## src/rtl/cu_pipe.sv

```systemverilog
// Pipelined RV32I control unit: decodes the ID-stage instruction into a control
// bundle, carries it through EX/MEM/WB, stalls on load-use and bubbles on flush.
module cu_pipe #(
   parameter int unsigned REG_AW          = 5,
   parameter bit          ENABLE_M        = 1'b0,
   parameter int unsigned RESET_PC_BUBBLE = 1
) (
   input  logic              clk,
   input  logic              rst_n,
   input  logic              id_valid,
   input  logic [6:0]        opcode,
   input  logic [2:0]        funct3,
   input  logic [6:0]        funct7,
   input  logic [REG_AW-1:0] rs1,
   input  logic [REG_AW-1:0] rs2,
   input  logic [REG_AW-1:0] rd,
   input  logic              flush,
   output logic              stall,
   output logic [3:0]        ex_alu_op,
   output logic              ex_alu_src_imm,
   output logic [2:0]        ex_imm_type,
   output logic              ex_branch,
   output logic              ex_jump,
   output logic              ex_illegal,
   output logic              mem_we,
   output logic              mem_re,
   output logic [2:0]        mem_size,
   output logic              wb_reg_we,
   output logic [1:0]        wb_sel,
   output logic [REG_AW-1:0] wb_rd
);

   typedef enum logic [6:0] {
      OP_R      = 7'b0110011,
      OP_IMM    = 7'b0010011,
      OP_LOAD   = 7'b0000011,
      OP_STORE  = 7'b0100011,
      OP_BRANCH = 7'b1100011,
      OP_JAL    = 7'b1101111,
      OP_JALR   = 7'b1100111,
      OP_LUI    = 7'b0110111,
      OP_AUIPC  = 7'b0010111
   } opcode_e;

   typedef enum logic [3:0] {
      ALU_ADD   = 4'd0,
      ALU_SUB   = 4'd1,
      ALU_SLL   = 4'd2,
      ALU_SLT   = 4'd3,
      ALU_SLTU  = 4'd4,
      ALU_XOR   = 4'd5,
      ALU_SRL   = 4'd6,
      ALU_SRA   = 4'd7,
      ALU_OR    = 4'd8,
      ALU_AND   = 4'd9,
      ALU_PASSB = 4'd10,
      ALU_MUL   = 4'd11
   } alu_op_e;

   typedef enum logic [2:0] {
      IMM_I = 3'd0,
      IMM_S = 3'd1,
      IMM_B = 3'd2,
      IMM_U = 3'd3,
      IMM_J = 3'd4
   } imm_type_e;

   localparam logic [1:0] WB_ALU = 2'd0;
   localparam logic [1:0] WB_MEM = 2'd1;
   localparam logic [1:0] WB_PC4 = 2'd2;

   localparam logic [6:0] F7_STD = 7'b0000000;
   localparam logic [6:0] F7_ALT = 7'b0100000;
   localparam logic [6:0] F7_MUL = 7'b0000001;

   localparam logic [1:0] BUBBLE_INIT = 2'(RESET_PC_BUBBLE);

   // Each stage keeps only the fields still consumed downstream.
   typedef struct packed {
      logic              reg_we;
      logic [1:0]        sel;
      logic [REG_AW-1:0] rd;
   } wb_ctrl_t;

   typedef struct packed {
      logic     we;
      logic     re;
      logic [2:0] size;
      wb_ctrl_t wb;
   } mem_ctrl_t;

   typedef struct packed {
      alu_op_e   alu_op;
      logic      alu_src_imm;
      imm_type_e imm_type;
      logic      branch;
      logic      jump;
      logic      illegal;
      mem_ctrl_t mem;
   } ex_ctrl_t;

   function automatic alu_op_e base_op(input logic [2:0] f3);
      alu_op_e op;
      case (f3)
         3'b000:  op = ALU_ADD;
         3'b001:  op = ALU_SLL;
         3'b010:  op = ALU_SLT;
         3'b011:  op = ALU_SLTU;
         3'b100:  op = ALU_XOR;
         3'b101:  op = ALU_SRL;
         3'b110:  op = ALU_OR;
         default: op = ALU_AND;
      endcase
      return op;
   endfunction

   ex_ctrl_t  dec;
   logic      legal;
   logic      use_rs1;
   logic      use_rs2;
   ex_ctrl_t  ex_q;
   mem_ctrl_t mem_q;
   wb_ctrl_t  wb_q;
   logic [1:0] bubble_cnt;
   logic      hazard;
   logic      insert_bubble;

   // ---------------------------------------------------------------- decode
   // NOTE: every signal gets a default before the case so no path leaves it
   // unassigned; a missing default in always_comb infers a latch.
   always_comb begin
      dec     = '0;
      legal   = 1'b1;
      use_rs1 = 1'b0;
      use_rs2 = 1'b0;
      case (opcode)
         OP_R: begin
            use_rs1          = 1'b1;
            use_rs2          = 1'b1;
            dec.mem.wb.reg_we = 1'b1;
            if (funct7 == F7_STD)                          dec.alu_op = base_op(funct3);
            else if (funct7 == F7_ALT && funct3 == 3'b000) dec.alu_op = ALU_SUB;
            else if (funct7 == F7_ALT && funct3 == 3'b101) dec.alu_op = ALU_SRA;
            else if (ENABLE_M && funct7 == F7_MUL && funct3 == 3'b000)
               dec.alu_op = ALU_MUL;
            else
               legal = 1'b0;
         end
         OP_IMM: begin
            use_rs1           = 1'b1;
            dec.alu_src_imm   = 1'b1;
            dec.imm_type      = IMM_I;
            dec.mem.wb.reg_we = 1'b1;
            dec.alu_op        = base_op(funct3);
            // Shift immediates reuse funct7 as the shift kind; anything else is undefined.
            if (funct3 == 3'b001) begin
               legal = (funct7 == F7_STD);
            end else if (funct3 == 3'b101) begin
               if (funct7 == F7_ALT)      dec.alu_op = ALU_SRA;
               else if (funct7 != F7_STD) legal = 1'b0;
            end
         end
         OP_LOAD: begin
            use_rs1           = 1'b1;
            legal             = (funct3 inside {3'b000, 3'b001, 3'b010, 3'b100, 3'b101});
            dec.alu_op        = ALU_ADD;
            dec.alu_src_imm   = 1'b1;
            dec.imm_type      = IMM_I;
            dec.mem.re        = 1'b1;
            dec.mem.size      = funct3;
            dec.mem.wb.reg_we = 1'b1;
            dec.mem.wb.sel    = WB_MEM;
         end
         OP_STORE: begin
            use_rs1         = 1'b1;
            use_rs2         = 1'b1;
            legal           = (funct3 <= 3'b010);
            dec.alu_op      = ALU_ADD;
            dec.alu_src_imm = 1'b1;
            dec.imm_type    = IMM_S;
            dec.mem.we      = 1'b1;
            dec.mem.size    = funct3;
         end
         OP_BRANCH: begin
            use_rs1      = 1'b1;
            use_rs2      = 1'b1;
            legal        = !(funct3 inside {3'b010, 3'b011});
            dec.alu_op   = ALU_SUB;
            dec.imm_type = IMM_B;
            dec.branch   = 1'b1;
         end
         OP_JAL: begin
            dec.alu_op        = ALU_ADD;
            dec.imm_type      = IMM_J;
            dec.jump          = 1'b1;
            dec.mem.wb.reg_we = 1'b1;
            dec.mem.wb.sel    = WB_PC4;
         end
         OP_JALR: begin
            use_rs1           = 1'b1;
            legal             = (funct3 == 3'b000);
            dec.alu_op        = ALU_ADD;
            dec.alu_src_imm   = 1'b1;
            dec.imm_type      = IMM_I;
            dec.jump          = 1'b1;
            dec.mem.wb.reg_we = 1'b1;
            dec.mem.wb.sel    = WB_PC4;
         end
         OP_LUI: begin
            dec.alu_op        = ALU_PASSB;
            dec.alu_src_imm   = 1'b1;
            dec.imm_type      = IMM_U;
            dec.mem.wb.reg_we = 1'b1;
         end
         OP_AUIPC: begin
            dec.alu_op        = ALU_ADD;
            dec.alu_src_imm   = 1'b1;
            dec.imm_type      = IMM_U;
            dec.mem.wb.reg_we = 1'b1;
         end
         default: legal = 1'b0;
      endcase

      dec.mem.wb.rd = rd;
      if (!legal) begin
         dec         = '0;
         dec.illegal = 1'b1;
      end
      if (rd == '0) dec.mem.wb.reg_we = 1'b0;
   end

   // ---------------------------------------------------------------- hazards
   assign hazard = id_valid && ex_q.mem.re && ex_q.mem.wb.reg_we &&
                   ((use_rs1 && ex_q.mem.wb.rd == rs1) ||
                    (use_rs2 && ex_q.mem.wb.rd == rs2));

   // Flush discards the ID instruction anyway, so it suppresses the stall.
   assign stall = rst_n && hazard && !flush;

   assign insert_bubble = flush || stall || !id_valid || (bubble_cnt != 2'd0);

   // ---------------------------------------------------------------- pipeline
   // NOTE: state registers use non-blocking assignments so every stage samples
   // the previous stage's value from before this edge.
   always_ff @(posedge clk) begin
      if (!rst_n) begin
         ex_q       <= '0;
         mem_q      <= '0;
         wb_q       <= '0;
         bubble_cnt <= BUBBLE_INIT;
      end else begin
         ex_q  <= insert_bubble ? '0 : dec;
         mem_q <= ex_q.mem;
         wb_q  <= mem_q.wb;
         if (bubble_cnt != 2'd0) bubble_cnt <= bubble_cnt - 2'd1;
      end
   end

   assign ex_alu_op      = ex_q.alu_op;
   assign ex_alu_src_imm = ex_q.alu_src_imm;
   assign ex_imm_type    = ex_q.imm_type;
   assign ex_branch      = ex_q.branch;
   assign ex_jump        = ex_q.jump;
   assign ex_illegal     = ex_q.illegal;
   assign mem_we         = mem_q.we;
   assign mem_re         = mem_q.re;
   assign mem_size       = mem_q.size;
   assign wb_reg_we      = wb_q.reg_we;
   assign wb_sel         = wb_q.sel;
   assign wb_rd          = wb_q.rd;

endmodule
```

## config.mk

```make
export PLATFORM = asap7
export DESIGN_NAME = cu_pipe
export DESIGN_NICKNAME = d
export VERILOG_FILES = /design/src/rtl/cu_pipe.sv
export SDC_FILE = /design/constraint.sdc
export NUM_CORES = 1
export LEC_CHECK = 0
export BUFFER_PORTS_ARGS = -buffer_cell BUFx3_ASAP7_75t_R
export CAP_MARGIN = 20
export CORE_MARGIN = 1
export CORE_UTILIZATION = 45
export CORNER = BC
export DETAILED_ROUTE_END_ITERATION = 8
export PLACE_DENSITY = 0.75
export SLEW_MARGIN = 0
export SYNTH_ARGS = -nofsm -noshare
export SYNTH_HDL_FRONTEND = slang
export SYNTH_SLANG_ARGS = --single-unit
```

## constraint.sdc

```tcl
# times in ps, capacitances in fF
create_clock -name clk -period 600 [get_ports clk]
set_input_delay 150 -clock clk [delete_from_list [all_inputs] [get_ports clk]]
set_output_delay 150 -clock clk [all_outputs]
set_load 10 [all_outputs]
```

==> metrics.txt <==
Mapped Area=approximately 31 sq um; hold path start=ex_q[9]$_SDFF_PP0_; clk root buf=BUFx2; Residual DRC=0; Setup violations, final=0; most common cell after layout, fill and taps aside=BUFx3; crit-path cells=BUFx3 > INVx2 > OR5x1 > OR3x1 > OA33x2 > INVx1 > BUFx3; H-tree lvl count=2; Worst R2R Path Depth=5; diodes inserted=0; Setup crit end=stall; worst path bufs/invs=4; vias in the first global route=1838; Final Hold Fails=0; Routed Antenna Nets=0; Top delay family on crit path=buffers and inverters; via count=between 1500 and 2000; WS Path Type=primary input to output pin; FF-to-FF End=ex_q[7]$_SDFF_PP0_; total detailed-routing wirelength=roughly 470 microns; Final WS setup=approximately 120 ps; worst stage delay on the critical path=approximately 42 ps; wire per inst=~1.4 microns; CP startpoint=rst_n; critical path launch point type=primary input; Initial Utilization=46.3%; number of CTS-inserted buffers=5; Max Cap Viol=0; critical path depth=7; FP Rows=30; DP Area=36.3 sq um; worst hold path class=register to register; CP max-delay cell=OR5x1; final core occ=a little under three fifths; number of gates resized after CTS=0; total power=approximately 0.22 mW; max frequency=2100 MHz; VDD IR max=approximately 1.8 mV; Die ar.=between 100 and 150 sq um; register clock-pin slew on the reported worst setup and hold paths=between 30 and 40 ps; sequential area share after synthesis=between 40% and 50%; later-pin clock latency in the skew report=42 ps; pre-CTS WS=124 ps; R2R Path Start=ex_q[3]$_SDFF_PP0_; CTS tree=done; Starting DRT DRC Count=30; Hold Path Cell Cnt=1; post-route setup TNS=0 ps; synthesis-to-finish area growth=21.0%; Syn Nets=roughly 270; status=finished clean; Pre-antenna DRT Iters=3; Non-Filler Instances=342; Netlist cell types=35; Placer Congestion=just under 0.5; share of cells above drive strength 1=42.2%; first-pass GRT wire length=between 700 and 800 microns; chip height=around 10 microns; Synth top area share=between 40% and 50%; I/O pins=61; Nets=roughly 320; Synth area leaders=DFFHQNx1 (44%), NOR2x1 (6.2%), XNOR2x2 (5.7%); period utilization=about four fifths; worst-path fanout max=23; flop2flop setup slack=approximately 370 ps; Leak Pwr=roughly 24 nW; commonest cells after routing, fill and taps aside=BUFx3 (60), DFFHQNx1 (47), INVx1 (36), NOR2x1 (22), AND3x1 (20); CORE AREA=66.9 sq um; unrepaired setup endpoints after global routing=no; Layout fillers=338; critical path required time=~450 ps; synthesized area per cell=0.133 sq um; minimum clock period=between 400 and 500 ps; Slew @ Worst Pin=roughly 110 ps; post-synth top area cell=DFFHQNx1; Global Route Usage Sum=under 10%; pwr dens=a little under 6000 mW/mm^2; die width=a little over 10 microns; Crit. End Element=output pin; Slew Limit Fails=0; largest net degree at the start of global routing=24; Max Clock Skew=5.10 ps; GRT overflow=0; Cells after DPL=about 330; Synth Warn #=1; crit path DAT=roughly 330 ps; hpwl dp=393 microns; Via density=around 5.6; CTS Sinks=47; Post-CTS Setup Bufs=0; clock buffer depth=2; hold-fix buffers at CTS=0; fin area=around 37 sq um; relative slew slack=around 64%; hold slack=between 30 and 40 ps; I/O Buffers=60; Syn Inst Count=between 200 and 250; CP most frequent cell=BUFx3; register bit total from synthesis=47
metal layers:
metal / GRT usage (%) / routed length, microns
M5: 2.92 / 31
M7: 0 / 0
M3: 11.1 / 222
M2: 11.6 / 174
M6: 0 / 0
M4: 2.06 / 40
area by class of cell:
class                           instances  area [sq um]  share of cell area, %
Inverter                               40          1.81                   4.83
Timing Repair Buffer                   60          5.25                   14.0
Clock buffer                            6         0.802                   2.14
Clock inverter                          2         0.394                   1.05
Tap cell                               60          1.75                   4.67
Multi-Input combinational cell        127          13.7                   36.7
Sequential cell                        47          13.7                   36.6
report_power, final:
group	total, mW	internal, mW	switching (mW)
clock	0.0768	0.0364	0.0404
sequential	0.118	0.117	0.000158
combinational	0.0237	0.0124	0.0113
kinds of logic (layout without fill, tap and decap cells):
logic type,Yosys count,after routing,share of synthesized area (%)
AOI/OAI and AO/OA,31,31,11.4
and+or+nand+nor,85,85,27.3
DFF,47,47,44.3
buffers and inverters,58,108,11.3
xor gates and xnor gates,11,11,5.70
cell usage after synthesis:
cell,number
AO32x1,2
AND2x2,11
OA211x2,2
INVx2,4
BUFx2,13
AOI211x1,1
OA33x2,1
BUFx3,1
OR5x1,2
AOI22x1,1
AO22x1,1
AND3x4,1
AO21x1,12
AND4x2,4
AND2x4,9
INVx1,36
NAND2x1,1
NOR2x1,22
BUFx12f,1
DFFHQNx1,47
NOR2x2,1
OR4x1,2
AO211x2,1
BUFx4f,1
OR3x1,6
OR2x2,1
XNOR2x2,11
BUFx6f,2
AND4x1,2
AOI21x1,1
OA21x2,5
AO221x1,3
AND5x1,3
OAI21x1,1
AND3x1,20
worst min path at each step:
stage / endpoint
finish: mem_size[1]$_SDFF_PN0_
CTS: mem_q[6]$_SDFF_PN0_
global placement: wb_rd[2]$_SDFF_PN0_
detailed placement: wb_rd[2]$_SDFF_PN0_
floorplan: wb_sel[0]$_SDFF_PN0_
global route: wb_rd[4]$_SDFF_PN0_
state kept, by name (all words and copies together), names as in the netlist:
register        flops
ex_alu_op           4
mem_re              1
mem_we              1
wb_reg_we           1
ex_imm_type         3
ex_alu_src_imm      1
ex_q               13
mem_size            3
bubble_cnt          2
ex_jump             1
ex_illegal          1
wb_rd               5
ex_branch           1
wb_sel              2
mem_q               8
Note: power is estimated with default switching activity, not from simulation.
